--- src/rtl/regfile_seq_pkg.sv ---
// Package: regfile_seq_pkg
// Purpose : Shared opcode encodings, sequencer state encoding and default
//           widths for the regfile_seq command sequencer.
package regfile_seq_pkg;

  localparam int DEF_NUM_REGS = 16;
  localparam int DEF_DATA_W   = 32;
  localparam int DEF_ADDR_W   = 8;

  // Opcodes 5..7 are left unnamed on purpose; they decode as illegal.
  typedef enum logic [2:0] {
    OP_READ      = 3'd0,
    OP_WRITE_IMM = 3'd1,
    OP_COPY      = 3'd2,
    OP_SWAP      = 3'd3,
    OP_CLEAR     = 3'd4
  } op_e;

  typedef enum logic [2:0] {
    S_IDLE,
    S_EXEC,
    S_WR_A,
    S_WR_B,
    S_CLR,
    S_RSP
  } state_e;

  function automatic logic op_is_legal(input logic [2:0] op);
    return op <= OP_CLEAR;
  endfunction

endpackage

--- src/rtl/regfile_seq.sv ---
// Module : regfile_seq
// Purpose: Command-driven initiator for a 2-read/1-write register file.
//          Accepts one command at a time, sequences the file's pins through
//          READ / WRITE_IMM / COPY / SWAP / CLEAR, and returns the operands'
//          pre-op values on a valid/ready response channel.
// Ports  :
//   clk, rst                      clock, synchronous active-high reset
//   cmd_valid/cmd_ready           command handshake
//   cmd_op, cmd_ra, cmd_rb, cmd_imm   command fields
//   rsp_valid/rsp_ready           response handshake
//   rsp_d0, rsp_d1, rsp_err       pre-op values of ra/rb, error flag
//   rf_in, rf_addr0, rf_addr1, rf_ctrw   register-file drive
//   rf_out0, rf_out1              register-file read data (combinational)
// Config : define REGFILE_SEQ_BOUNDS_CHECK_EN to reject commands whose used
//          addresses are >= NUM_REGS (no writes, rsp_err=1).
module regfile_seq
  import regfile_seq_pkg::*;
#(
  parameter int NUM_REGS = DEF_NUM_REGS,
  parameter int DATA_W   = DEF_DATA_W,
  parameter int ADDR_W   = DEF_ADDR_W
) (
  input  logic              clk,
  input  logic              rst,
  input  logic              cmd_valid,
  output logic              cmd_ready,
  input  logic [2:0]        cmd_op,
  input  logic [ADDR_W-1:0] cmd_ra,
  input  logic [ADDR_W-1:0] cmd_rb,
  input  logic [DATA_W-1:0] cmd_imm,
  output logic              rsp_valid,
  input  logic              rsp_ready,
  output logic [DATA_W-1:0] rsp_d0,
  output logic [DATA_W-1:0] rsp_d1,
  output logic              rsp_err,
  output logic [DATA_W-1:0] rf_in,
  output logic [ADDR_W-1:0] rf_addr0,
  output logic [ADDR_W-1:0] rf_addr1,
  output logic              rf_ctrw,
  input  logic [DATA_W-1:0] rf_out0,
  input  logic [DATA_W-1:0] rf_out1
);

  localparam logic [ADDR_W-1:0] LAST_REG = ADDR_W'(NUM_REGS - 1);

  state_e              r_state;
  state_e              w_next_state;
  logic [2:0]          r_op;
  logic [ADDR_W-1:0]   r_ra;
  logic [ADDR_W-1:0]   r_rb;
  logic [DATA_W-1:0]   r_imm;
  logic [DATA_W-1:0]   r_t0;
  logic [DATA_W-1:0]   r_t1;
  logic                r_err;
  logic [ADDR_W-1:0]   r_cnt;
  logic                w_err;
  logic                w_oob;

`ifdef REGFILE_SEQ_BOUNDS_CHECK_EN
  logic w_uses_rb;
  // CLEAR ignores ra/rb entirely, WRITE_IMM only uses ra.
  assign w_uses_rb = (r_op == OP_READ) || (r_op == OP_COPY) || (r_op == OP_SWAP);
  assign w_oob     = (r_op != OP_CLEAR) &&
                     ((r_ra >= ADDR_W'(NUM_REGS)) || (w_uses_rb && (r_rb >= ADDR_W'(NUM_REGS))));
`else
  assign w_oob = 1'b0;
`endif

  assign w_err = !op_is_legal(r_op) || w_oob;

  // NOTE: sequential state uses non-blocking assignments so every register
  // samples pre-edge values; blocking here would create ordering races.
  always_ff @(posedge clk) begin
    if (rst) begin
      r_state <= S_IDLE;
      r_op    <= '0;
      r_ra    <= '0;
      r_rb    <= '0;
      r_imm   <= '0;
      r_t0    <= '0;
      r_t1    <= '0;
      r_err   <= 1'b0;
      r_cnt   <= '0;
    end else begin
      r_state <= w_next_state;
      case (r_state)
        S_IDLE: begin
          if (cmd_valid) begin
            r_op  <= cmd_op;
            r_ra  <= cmd_ra;
            r_rb  <= cmd_rb;
            r_imm <= cmd_imm;
          end
        end
        S_EXEC: begin
          // Pre-op snapshot: these become both the response data and the
          // values written back by COPY/SWAP.
          r_t0  <= rf_out0;
          r_t1  <= rf_out1;
          r_err <= w_err;
        end
        S_CLR:   r_cnt <= (r_cnt == LAST_REG) ? '0 : r_cnt + 1'b1;
        default: ;
      endcase
    end
  end

  always_comb begin
    w_next_state = r_state;
    case (r_state)
      S_IDLE: if (cmd_valid) w_next_state = S_EXEC;
      S_EXEC: begin
        if (w_err) begin
          w_next_state = S_RSP;
        end else begin
          case (r_op)
            OP_WRITE_IMM, OP_COPY, OP_SWAP: w_next_state = S_WR_A;
            OP_CLEAR:                       w_next_state = S_CLR;
            default:                        w_next_state = S_RSP;
          endcase
        end
      end
      S_WR_A:  w_next_state = (r_op == OP_SWAP) ? S_WR_B : S_RSP;
      S_WR_B:  w_next_state = S_RSP;
      S_CLR:   if (r_cnt == LAST_REG) w_next_state = S_RSP;
      S_RSP:   if (rsp_ready) w_next_state = S_IDLE;
      default: w_next_state = S_IDLE;
    endcase
  end

  // NOTE: every output gets a default first so no path through the case
  // leaves one unassigned, which would infer a latch.
  always_comb begin
    rf_addr0 = r_ra;
    rf_addr1 = r_rb;
    rf_in    = '0;
    rf_ctrw  = 1'b0;
    case (r_state)
      S_WR_A: begin
        rf_ctrw = 1'b1;
        rf_in   = (r_op == OP_WRITE_IMM) ? r_imm : r_t1;
      end
      S_WR_B: begin
        rf_ctrw  = 1'b1;
        rf_addr0 = r_rb;
        rf_in    = r_t0;
      end
      S_CLR: begin
        rf_ctrw  = 1'b1;
        rf_addr0 = r_cnt;
      end
      default: ;
    endcase
    // The state register only clears at the edge, so gate the write strobe
    // directly to keep a reset cycle from committing a write.
    if (rst) rf_ctrw = 1'b0;
  end

  assign cmd_ready = (r_state == S_IDLE);
  assign rsp_valid = (r_state == S_RSP);
  assign rsp_d0    = r_t0;
  assign rsp_d1    = r_t1;
  assign rsp_err   = r_err;

endmodule

--- config.mk ---
export PLATFORM = asap7
export DESIGN_NAME = regfile_seq
export DESIGN_NICKNAME = d
export VERILOG_FILES = /design/src/rtl/regfile_seq_pkg.sv /design/src/rtl/regfile_seq.sv
export SDC_FILE = /design/constraint.sdc
export NUM_CORES = 1
export LEC_CHECK = 0
export ABC_AREA = 0
export CORE_ASPECT_RATIO = 1.1
export CORE_MARGIN = 0.75
export CORE_UTILIZATION = 40
export CORNER = BC
export CTS_BUF_LIST = BUFx8_ASAP7_75t_R
export DETAILED_ROUTE_END_ITERATION = 7
export DONT_BUFFER_PORTS = 1
export GPL_TIMING_DRIVEN = 0
export RECOVER_POWER = 100
export SLEW_MARGIN = 10
export SYNTH_ARGS = -nofsm -noshare
export SYNTH_HDL_FRONTEND = slang
export SYNTH_SLANG_ARGS = --single-unit
--- constraint.sdc ---
# times in ps, capacitances in fF
create_clock -name clk -period 400 [get_ports clk]
set_clock_uncertainty 20 [all_clocks]
set_input_delay 20 -clock clk [delete_from_list [all_inputs] [get_ports clk]]
set_output_delay 20 -clock clk [all_outputs]
set_load 2 [all_outputs]
==> impl_metrics.env, run 1 <==
export IMPL_status="finished with violations"
export IMPL_violations="hold timing"
export IMPL_synthArstFlopShare_pct=0
export IMPL_synthTopCellsByArea="DFFHQNx1, OA211x2, NAND2x1, OAI22x1, AO21x1"
export IMPL_synth_fp_nets=794
export IMPL_yosysWarnings=1
export IMPL_synth_xor_area_share_pct=0.367
export IMPL_io_buffers=0
export IMPL_hold_viol=51
export IMPL_fin_util_pct=55.8
export IMPL_ys_ff_latch=127
export IMPL_drt_total_wl_um=2580
export IMPL_path_cells="BUFx2, INVx1, OR3x1, BUFx2, BUFx2, OA22x2, OAI21x1"
export IMPL_synth_compound_area_share_pct=29.0
export IMPL_synthAdderAreaFrac_pct=0
export IMPL_postCtsResizedCells=0
export IMPL_cts_buffers=17
export IMPL_power_internal_mw=1.66
export IMPL_use_m3_pct=22.3
export IMPL_p_switching_mw=0.962
export IMPL_synthSimpleGateAreaFrac_pct=18.6
export IMPL_fin_cells=1184
export IMPL_yosysTopAreaCellShare_pct=42.3
export IMPL_max_freq_ghz=3.58
export IMPL_cts_tree="built"
export IMPL_cts_htree_levels=4
export IMPL_syn_inst=675
export IMPL_rows=57
export IMPL_via_per_inst=6.73
export IMPL_gr_total_overflow=0
export IMPL_finalCriticalPeriod_ps=279
export IMPL_post_route_period_util_pct=69.8
export IMPL_rsz0062_at_grt="false"
export IMPL_place_ws_ps=175
export IMPL_nNetsFinal=1178
export IMPL_cp_slowest_stage_delay_ps=36
export IMPL_vias=7973
export IMPL_die_w_um=15.6
export IMPL_cp_start_kind="flop"
export IMPL_final_fill_count=1068
export IMPL_post_dp_hpwl_um=1790
export IMPL_io_pins=235
export IMPL_setup_violations=0
export IMPL_p_sw_share_pct=36.7
export IMPL_grt_busiest_layer="M3"
export IMPL_finalSetupTns_ps=0
export IMPL_wire_per_inst_um=2.18
export IMPL_p_clk_share_pct=16.1
export IMPL_area_growth_pct=38.3
export IMPL_worst_ep_required_time_ps=360
export IMPL_path_clk_slew_ps=13
export IMPL_detail_route_antenna_nets=0
export IMPL_p_leak_nw=73.5
export IMPL_critical_path_arrival_ps=239
export IMPL_relSlewSlack_pct=77.5
export IMPL_syn_area_per_cell_um2=0.130
export IMPL_path_class="flop to primary output"
export IMPL_clock_sinks=127
export IMPL_start_util_pct=40.3
export IMPL_first_global_vias=6866
export IMPL_use_m4_pct=4.37
export IMPL_cts_root_buf="BUFx8"
export IMPL_cpMostUsedCell="BUFx2"
export IMPL_syn_cell_area_um2=87.5
export IMPL_floorplan_core_area_um2=217
export IMPL_dr_pass1_iters=4
export IMPL_diodes=0
export IMPL_endpoint_kind="primary output"
export IMPL_combPwrFrac_pct=47.4
export IMPL_peakVddDrop_mv=4.88
export IMPL_synth_area_leader_cell="DFFHQNx1"
export IMPL_fin_ws_ps=121
export IMPL_die_h_um=17.0
export IMPL_die_area_um2=265
export IMPL_drive_above_1_share_pct=57.7
export IMPL_critPathMaxFanout=10
export IMPL_cp_slowest_cell="DFFHQNx1"
export IMPL_seq_area_frac_synth_pct=42.3
export IMPL_drt_iter0_drc=159
export IMPL_hold_ws_ps=-16.3
export IMPL_maxCapViolCount=0
export IMPL_ys_flop_type="DFFHQNx1"
export IMPL_grt_max_degree=17
export IMPL_worst_pin_slew_ps=72.0
export IMPL_dp_cells=789
export IMPL_pwr_density_cell_mw_per_mm2=21700
export IMPL_hp_class="input port to flop"
export IMPL_synth_cell_types=28
export IMPL_grt_pass1_wl_um=3560
export IMPL_routabilityCongestion=0.604
export IMPL_power_frac_seq_pct=36.6
export IMPL_synth_comb_area_leader="compound AO/OA/AOI/OAI gates"
export IMPL_drc=0
export IMPL_clockBufferDepth=2
export IMPL_use_m2_pct=21.9
export IMPL_clock_latency_ps=49
export IMPL_drv_slew=0
export IMPL_grtUsageTotal_pct=10.8
-- through the flow --
| stage | cell area (um^2) | total power [mW] |
|---|---|---|
| floorplan | 87.5 | 1.88 |
| global placement | 90.8 | 1.99 |
| detailed placement | 90.8 | 2.01 |
| CTS | 107 | 2.55 |
| global route | 121 | 2.70 |
| finish | 121 | 2.62 |
-- logic make-up (layout without fill, tap and decap cells) --
group | count (synthesis) | count (layout)
simple gates | 184 | 184
xor+xnor | 2 | 2
flops | 127 | 127
buf+inv | 144 | 539
compound gates | 218 | 218
-- final cells by class --
type	count	area [um^2]	share of cell area, %
Buffer	60	4.37	3.61
Clock buffer	20	3.50	2.89
Clock inverter	10	0.598	0.494
Inverter	84	3.67	3.04
Multi-Input combinational cell	404	41.9	34.6
Sequential cell	127	37.0	30.6
Tap cell	114	3.32	2.75
Timing Repair Buffer	365	26.6	22.0
-- path summary, 6_finish.rpt --
path	startpoint	to	slack, ps	depth (start not counted)
max	r_state[2]	rf_addr0[5]	121	7
min	cmd_imm[7]	r_imm[7]	-16	3
max reg2reg	r_state[2]	rsp_d0[5]	136	9
min reg2reg	r_cnt[0]	r_cnt[0]	28	2
-- cells in the mapped netlist (4+ instances only) --
cell and number:
AO21x1 44, OA22x2 7, OAI22x1 32, AND2x2 34, OR3x1 11, AND3x1 12
BUFx6f 4, OA211x2 116, DFFHQNx1 127, OAI21x1 10, BUFx2 47, BUFx3 9
AOI21x1 4, NAND2x1 116, INVx1 83
-- metal layers --
metal  vias to the layer above  routed length (um)  share of wire, %
M7                           -                   0                 0
M6                           0                   0                 0
M5                           0                 134               5.2
M4                         172                 232               9.0
M3                         539                1310                51
M2                        4196                 903                35
M1                        3066                   -                 -
-- critical path: cells and delay by family (launching register included) --
| family | cells | cell delay [ps] |
|---|---|---|
| flip-flops | 1 | 36 |
| buffers and inverters | 4 | 91 |
| AND/OR/NAND/NOR | 1 | 24 |
| AO/OA/AOI/OAI | 2 | 35 |
-- power groups by stage --
| stage | Sequential [mW] | Clock (mW) | Combinational (mW) |
|---|---|---|---|
| finish | 0.959 | 0.421 | 1.24 |
| global placement | 0.969 | 0 | 1.02 |
| global route | 0.969 | 0.439 | 1.30 |
| detailed placement | 0.971 | 0 | 1.03 |
| CTS | 0.957 | 0.422 | 1.17 |
| floorplan | 0.949 | 0 | 0.930 |
-- sequential cells by signal (all words and copies together) (netlist names) --
| name | cells |
|---|---|
| r_op | 3 |
| r_cnt | 8 |
| r_ra | 8 |
| rf_addr1 | 8 |
| r_state | 3 |
| rsp_d0 | 32 |
| rsp_err | 1 |
| r_imm | 32 |
| rsp_d1 | 32 |
-- layout by cell type (no fill, tap or decap), drive strengths merged, types with 3 or more instances in the layout --
cell type  synthesis  layout
NAND2            117     117
BUF               60     445
DFFHQN           127     127
OA211            116     116
AND2              35      35
AO21              44      44
OAI22             32      32
AOI21              4       4
OAI21             10      10
OR3               12      12
AND3              12      12
INV               84      94
OA21               3       3
OR2                3       3
OA22               7       7
-- what timing repair did --
item,CTS,global route
hold buffers,166,199
setup buffers,0,0
endpoints found under the hold margin,119,119
(Power assumes the default switching activity.)
==> run 2: changes to the inputs <==
==> constraint.sdc (replaced) <==
# times in ps, capacitances in fF
create_clock -name clk -period 250 [get_ports clk]
set_clock_uncertainty 20 [all_clocks]
set_input_delay 12.5 -clock clk [delete_from_list [all_inputs] [get_ports clk]]
set_output_delay 12.5 -clock clk [all_outputs]
set_load 2 [all_outputs]
==> run 2 against run 1 <==
  * Power up 63%
  * Sequential share of layout area down 0.28 points
  * The flow still finishes with violations (hold timing)
  * Cell count up 0.34%
  * Via count up 0.56%
  * Register-to-register slack worse by 130 ps
  * Count of clock-buffer cells in the layout unchanged
  * Global-route usage about the same
  * Largest power group unchanged
  * Highest routed layer unchanged
  * Sequential cell count unchanged
==> impl_metrics.env, run 2 (same netlist as run 1, synthesis figures left out) <==
export IMPL_p_leak_nw=75.8
export IMPL_cp_slowest_cell="DFFHQNx1"
export IMPL_worst_ep_required_time_ps=270
export IMPL_final_cell_mix="BUFx2, DFFHQNx1, OA211x2"
export IMPL_path_clk_slew_ps=11
export IMPL_violations="hold timing"
export IMPL_final_common_cell="BUFx2"
export IMPL_critical_path_arrival_ps=264
export IMPL_r2r_cells=8
export IMPL_maxCapViolCount=0
export IMPL_cts_root_buf="BUFx8"
export IMPL_clock_sinks=127
export IMPL_status="finished with violations"
export IMPL_area_growth_pct=39.7
export IMPL_via_per_inst=6.75
export IMPL_crit_cells=8
export IMPL_die_w_um=15.6
export IMPL_io_pins=235
export IMPL_grt_busiest_layer="M3"
export IMPL_use_m3_pct=22.4
export IMPL_clock_latency_ps=48
export IMPL_use_m2_pct=21.9
export IMPL_combPwrFrac_pct=48.3
export IMPL_hp_class="input port to flop"
export IMPL_hold_ws_ps=-33.9
export IMPL_p_clk_share_pct=15.8
export IMPL_path_cells="BUFx3, AND3x1, NAND2x2, BUFx3, NAND2x1, OA211x2, BUFx2, BUFx2"
export IMPL_power_frac_seq_pct=35.9
export IMPL_cts_buffers=17
export IMPL_critPathMaxFanout=10
export IMPL_die_area_um2=265
export IMPL_finalCriticalPeriod_ps=244
export IMPL_critical_path_top_delay_family="buffers and inverters"
export IMPL_grtUsageTotal_pct=10.8
export IMPL_routabilityCongestion=0.604
export IMPL_max_freq_ghz=4.11
export IMPL_first_global_vias=6872
export IMPL_use_m4_pct=4.45
export IMPL_drv_slew=0
export IMPL_worst_path_buf_inv=4
export IMPL_drt_total_wl_um=2580
export IMPL_dr_pass1_iters=4
export IMPL_relSlewSlack_pct=84.9
export IMPL_drc=0
export IMPL_hold_viol=57
export IMPL_fin_cells=1188
export IMPL_p_switching_mw=1.55
export IMPL_power_internal_mw=2.71
export IMPL_rows=57
export IMPL_setup_violations=0
export IMPL_wire_per_inst_um=2.17
export IMPL_p_sw_share_pct=36.5
export IMPL_grt_pass1_wl_um=3560
export IMPL_grt_max_degree=17
export IMPL_holdPathStages=2
export IMPL_pwr_density_cell_mw_per_mm2=34900
export IMPL_detail_route_antenna_nets=0
export IMPL_cp_start_kind="flop"
export IMPL_rsz0062_at_grt="false"
export IMPL_post_dp_hpwl_um=1790
export IMPL_endpoint_kind="flop"
export IMPL_diodes=0
export IMPL_worst_pin_slew_ps=48.3
export IMPL_peakVddDrop_mv=7.83
export IMPL_drt_iter0_drc=157
export IMPL_fin_util_pct=56.3
export IMPL_vias=8018
export IMPL_dp_cells=789
export IMPL_gr_total_overflow=0
export IMPL_nNetsFinal=1182
export IMPL_cp_slowest_stage_delay_ps=45
export IMPL_post_route_period_util_pct=97.4
export IMPL_cts_htree_levels=4
export IMPL_drive_above_1_share_pct=58.3
export IMPL_final_fill_count=1058
export IMPL_die_h_um=17.0
export IMPL_cts_tree="built"
export IMPL_io_buffers=0
export IMPL_start_util_pct=40.3
export IMPL_path_class="flop to flop"
export IMPL_clockBufferDepth=2
export IMPL_floorplan_core_area_um2=217
## run 2: power by group through the flow
stage	logic (mW)	registers (mW)	clock network (mW)
2_1_floorplan	1.49	1.52	0
3_3_place_gp	1.64	1.55	0
3_5_place_dp	1.66	1.55	0
4_1_cts	1.88	1.53	0.675
5_1_grt	2.15	1.55	0.703
6_report	2.06	1.53	0.672
## run 2: path summary, 6_finish.rpt
check                  start       end  slack [ps]
setup / recovery  r_state[1]   r_ra[5]           6
hold / removal    cmd_imm[7]  r_imm[7]         -34
setup reg to reg  r_state[1]   r_ra[5]           6
hold reg to reg     r_cnt[0]  r_cnt[0]          28
## run 2: layout make-up
class | instances | area, um^2 | share of cell area [%]
inverter | 84 | 3.70 | 3.03
tap | 114 | 3.32 | 2.72
clock buffer | 20 | 3.50 | 2.86
clock inverter | 10 | 0.598 | 0.489
buffer | 60 | 5.02 | 4.11
multi-input combinational | 404 | 42.0 | 34.4
sequential | 127 | 37.0 | 30.3
timing repair buffer | 369 | 27.0 | 22.1
## run 2: timing repair
item / 4_1_cts / 5_1_grt
gates resized for setup: 8 / 11
endpoints found under the hold margin: 119 / 119
hold buffers: 166 / 199
setup buffers: 1 / 3
setup endpoints to repair: 40 / 38
## run 2: layer usage
layer	routed length, um	part of all wire, %	vias up
M7	0	0	-
M6	0	0	0
M5	129	5.0	0
M4	255	9.9	174
M3	1310	51	547
M2	889	34	4223
M1	-	-	3074
## run 2: stage by stage
stage          cell area, um^2  setup WS (ps)  hold slack (ps)  TNS (ps)  total power, mW
6_report                   122           6.45            -33.9         0             4.26
5_1_grt                    122          0.215            -36.7         0             4.40
4_1_cts                    107          -1.56            -46.8     -10.9             4.08
3_5_place_dp              90.8           28.2             3.74         0             3.21
3_3_place_gp              90.8           29.9             3.65         0             3.19
2_1_floorplan             87.5           40.1             3.58         0             3.01
## run 2: worst register-to-register path, stage delays in order (launching register included)
cell      delay (ps)
DFFHQNx1          45
BUFx3             23
AND3x1            36
NAND2x2           24
BUFx3             31
NAND2x1           14
OA211x2           20
BUFx2             13
BUFx2             12
==> run 3: changes to the inputs <==
--- a/config.mk
+++ b/config.mk
@@ -5,12 +5,13 @@
 export SDC_FILE = /design/constraint.sdc
 export NUM_CORES = 1
 export LEC_CHECK = 0
-export ABC_AREA = 0
+export ABC_AREA = 1
 export CORE_ASPECT_RATIO = 1.1
 export CORE_MARGIN = 0.75
 export CORE_UTILIZATION = 40
 export CORNER = BC
 export CTS_BUF_LIST = BUFx8_ASAP7_75t_R
+export CTS_CLUSTER_DIAMETER = 8
 export DETAILED_ROUTE_END_ITERATION = 7
 export DONT_BUFFER_PORTS = 1
 export GPL_TIMING_DRIVEN = 0
@@ -19,3 +20,4 @@
 export SYNTH_ARGS = -nofsm -noshare
 export SYNTH_HDL_FRONTEND = slang
 export SYNTH_SLANG_ARGS = --single-unit
+export TNS_END_PERCENT = 5
==> run 3 against run 2 <==
  * The run still ends with hold timing unresolved
  * Largest cell class unchanged
  * Non-clock buffer count is the same
  * Routed wire length grew 0.97%
  * Count of clock-buffer cells in the layout shrank 2
  * Core utilization grew 0.13 points
==> impl_metrics.env, run 3 <==
export IMPL_pwr_density_cell_mw_per_mm2=33800
export IMPL_fin_util_pct=56.5
export IMPL_drc=0
export IMPL_rsz0062_at_grt="true"
export IMPL_crit_cells=6
export IMPL_drv_slew=0
export IMPL_holdPathStages=3
export IMPL_holdPathEnd="rsp_d1[11]"
export IMPL_grt_max_degree=17
export IMPL_path_cells="BUFx2, AND2x2, NAND2x1, BUFx3, NAND2x1, AO32x1"
export IMPL_cts_buffers=17
export IMPL_gr_total_overflow=0
export IMPL_yosysTopAreaCellShare_pct=42.2
export IMPL_hp_start="rf_out1[11]"
export IMPL_grt_pass1_wl_um=3570
export IMPL_drive_above_1_share_pct=59.2
export IMPL_cts_setup_buffers=0
export IMPL_post_route_period_util_pct=99.2
export IMPL_power_internal_mw=2.62
export IMPL_floorplan_core_area_um2=217
export IMPL_p_clk_share_pct=16.1
export IMPL_io_buffers=0
export IMPL_relSlewSlack_pct=83.1
export IMPL_detail_route_antenna_nets=0
export IMPL_wire_per_inst_um=2.14
export IMPL_synth_area_leader_cell="DFFHQNx1"
export IMPL_yosysWarnings=1
export IMPL_diodes=0
export IMPL_worst_path_buf_inv=2
export IMPL_synth_fp_nets=818
export IMPL_place_ws_ps=32.4
export IMPL_syn_inst=699
export IMPL_drt_iter0_drc=150
export IMPL_wl_m3_um=1300
export IMPL_final_fill_count=1089
export IMPL_area_growth_pct=39.4
export IMPL_cts_root_buf="BUFx8"
export IMPL_netlist_top_cells_count="OA21x2, DFFHQNx1, NAND2x1"
export IMPL_yosysMostFrequentCell="OA21x2"
export IMPL_hold_ws_ps=-27.4
export IMPL_totalPowerFinal_mw=4.14
export IMPL_multiInputGateArea_um2=41.8
export IMPL_die_h_um=17.0
export IMPL_finalCriticalPeriod_ps=248
export IMPL_cp_slowest_stage_delay_ps=34
export IMPL_critical_path_arrival_ps=215
export IMPL_finalSetupTns_ps=0
export IMPL_critical_path_top_delay_family="buffers and inverters"
export IMPL_clock_latency_ps=47
export IMPL_setup_violations=0
export IMPL_route_m4_wl_um=317
export IMPL_synthArstFlopShare_pct=0
export IMPL_die_area_um2=266
export IMPL_combPwrFrac_pct=49.4
export IMPL_hold_viol=83
export IMPL_cts_tree="built"
export IMPL_cts_htree_levels=4
export IMPL_status="finished with violations"
export IMPL_drt_total_wl_um=2610
export IMPL_ys_flop_type="DFFHQNx1"
export IMPL_io_pins=235
export IMPL_first_global_vias=6898
export IMPL_maxCapViolCount=0
export IMPL_endpoint_kind="primary output"
export IMPL_vias=8015
export IMPL_fin_ws_ps=2.06
export IMPL_r2r_start="r_state[2]"
export IMPL_dr_pass1_iters=4
export IMPL_ys_ff_latch=127
export IMPL_synthTopCellsByArea="DFFHQNx1, OA21x2, NAND2x1, OA211x2, INVx1"
export IMPL_rows=57
export IMPL_p_switching_mw=1.51
export IMPL_clockBufferDepth=2
export IMPL_r2r_cells=8
export IMPL_final_common_cell="BUFx2"
export IMPL_critPathMaxFanout=10
export IMPL_cp_slowest_cell="DFFHQNx1"
export IMPL_cpMostUsedCell="NAND2x1"
export IMPL_p_leak_nw=77.5
export IMPL_p_sw_share_pct=36.6
export IMPL_routabilityCongestion=0.561
export IMPL_cp_start_kind="flop"
export IMPL_reg2reg_to="rf_addr1[5]"
export IMPL_m2_length_um=877
export IMPL_rrSetupSlack_ps=7
export IMPL_path_clk_slew_ps=12
export IMPL_syn_cell_area_um2=87.9
export IMPL_max_freq_ghz=4.03
export IMPL_post_dp_hpwl_um=1770
export IMPL_seq_area_frac_synth_pct=42.2
export IMPL_violations="hold timing"
export IMPL_nNetsFinal=1211
export IMPL_peakVddDrop_mv=7.88
export IMPL_die_w_um=15.6
export IMPL_start_util_pct=40.5
export IMPL_via_per_inst=6.58
export IMPL_worst_pin_slew_ps=54.0
export IMPL_worst_ep_required_time_ps=218
export IMPL_clock_sinks=127
export IMPL_final_cell_mix="BUFx2, OA21x2, DFFHQNx1"
export IMPL_synth_cell_types=24
export IMPL_path_class="flop to primary output"
export IMPL_syn_area_per_cell_um2=0.126
export IMPL_grtUsageTotal_pct=10.9
export IMPL_regArea_um2=37.0
export IMPL_hp_class="input port to flop"
export IMPL_power_frac_seq_pct=34.5
==> run 3: cell type report <==
cell class,count,share of cell area (%)
Multi-Input combinational cell,412,34.2
Sequential cell,127,30.2
Timing Repair Buffer,374,22.3
Inverter,105,3.77
Buffer,55,3.52
Tap cell,114,2.71
Clock buffer,18,2.57
Clock inverter,13,0.750
==> run 3: stage by stage <==
stage	cell area (um^2)	std cells
after detailed placement	91.2	813
after global placement	91.2	813
after floorplan	87.9	699
after global routing	122	1218
after CTS	108	1014
final	122	1218
==> run 3: worst max-delay path by stage <==
stage,startpoint,end
floorplan,r_state[0],rsp_d0[0]
global placement,r_state[0],rsp_d1[23]
detailed placement,r_state[0],rsp_d1[24]
CTS,r_op[2],rf_in[13]
global route,r_op[2],rf_in[20]
finish,r_op[2],rf_in[20]
==> run 3: cells by family (layout without fill, tap and decap cells) <==
| group | Yosys count | after routing | synth area share [%] |
|---|---|---|---|
| AO/OA/AOI/OAI | 240 | 240 | 29.8 |
| flip-flops | 127 | 127 | 42.2 |
| buffers and inverters | 160 | 565 | 10.3 |
| AND/OR/NAND/NOR | 172 | 172 | 17.8 |
==> run 3: power by group through the flow <==
stage / Sequential, mW / Combinational (mW) / Clock (mW)
after floorplan: 1.44 / 1.42 / 0
after global placement: 1.45 / 1.58 / 0
after detailed placement: 1.45 / 1.60 / 0
after CTS: 1.43 / 1.82 / 0.667
after global routing: 1.45 / 2.13 / 0.694
final: 1.43 / 2.04 / 0.666
==> run 3: repair_timing <==
action / CTS / global route
hold buffers: 170 / 204
setup endpoints to repair: 38 / 31
hold endpoints to repair: 121 / 121
gates resized for setup: 9 / 3
==> run 3: routing by layer <==
layer | share of wire, % | up-vias | GRT usage, %
M2 | 34 | 4200 | 21.9
M1 | - | 3123 | -
M3 | 50 | 555 | 22.4
M7 | 0 | - | 0
M4 | 12 | 135 | 5.19
M6 | 0.038 | 0 | 0
M5 | 4.4 | 2 | 3.63
==> run 3: tightest hold or removal path, delay by kind of cell <==
family	cells	cell delay (ps)
buffers and inverters	2	23
AOI/OAI and AO/OA	1	15
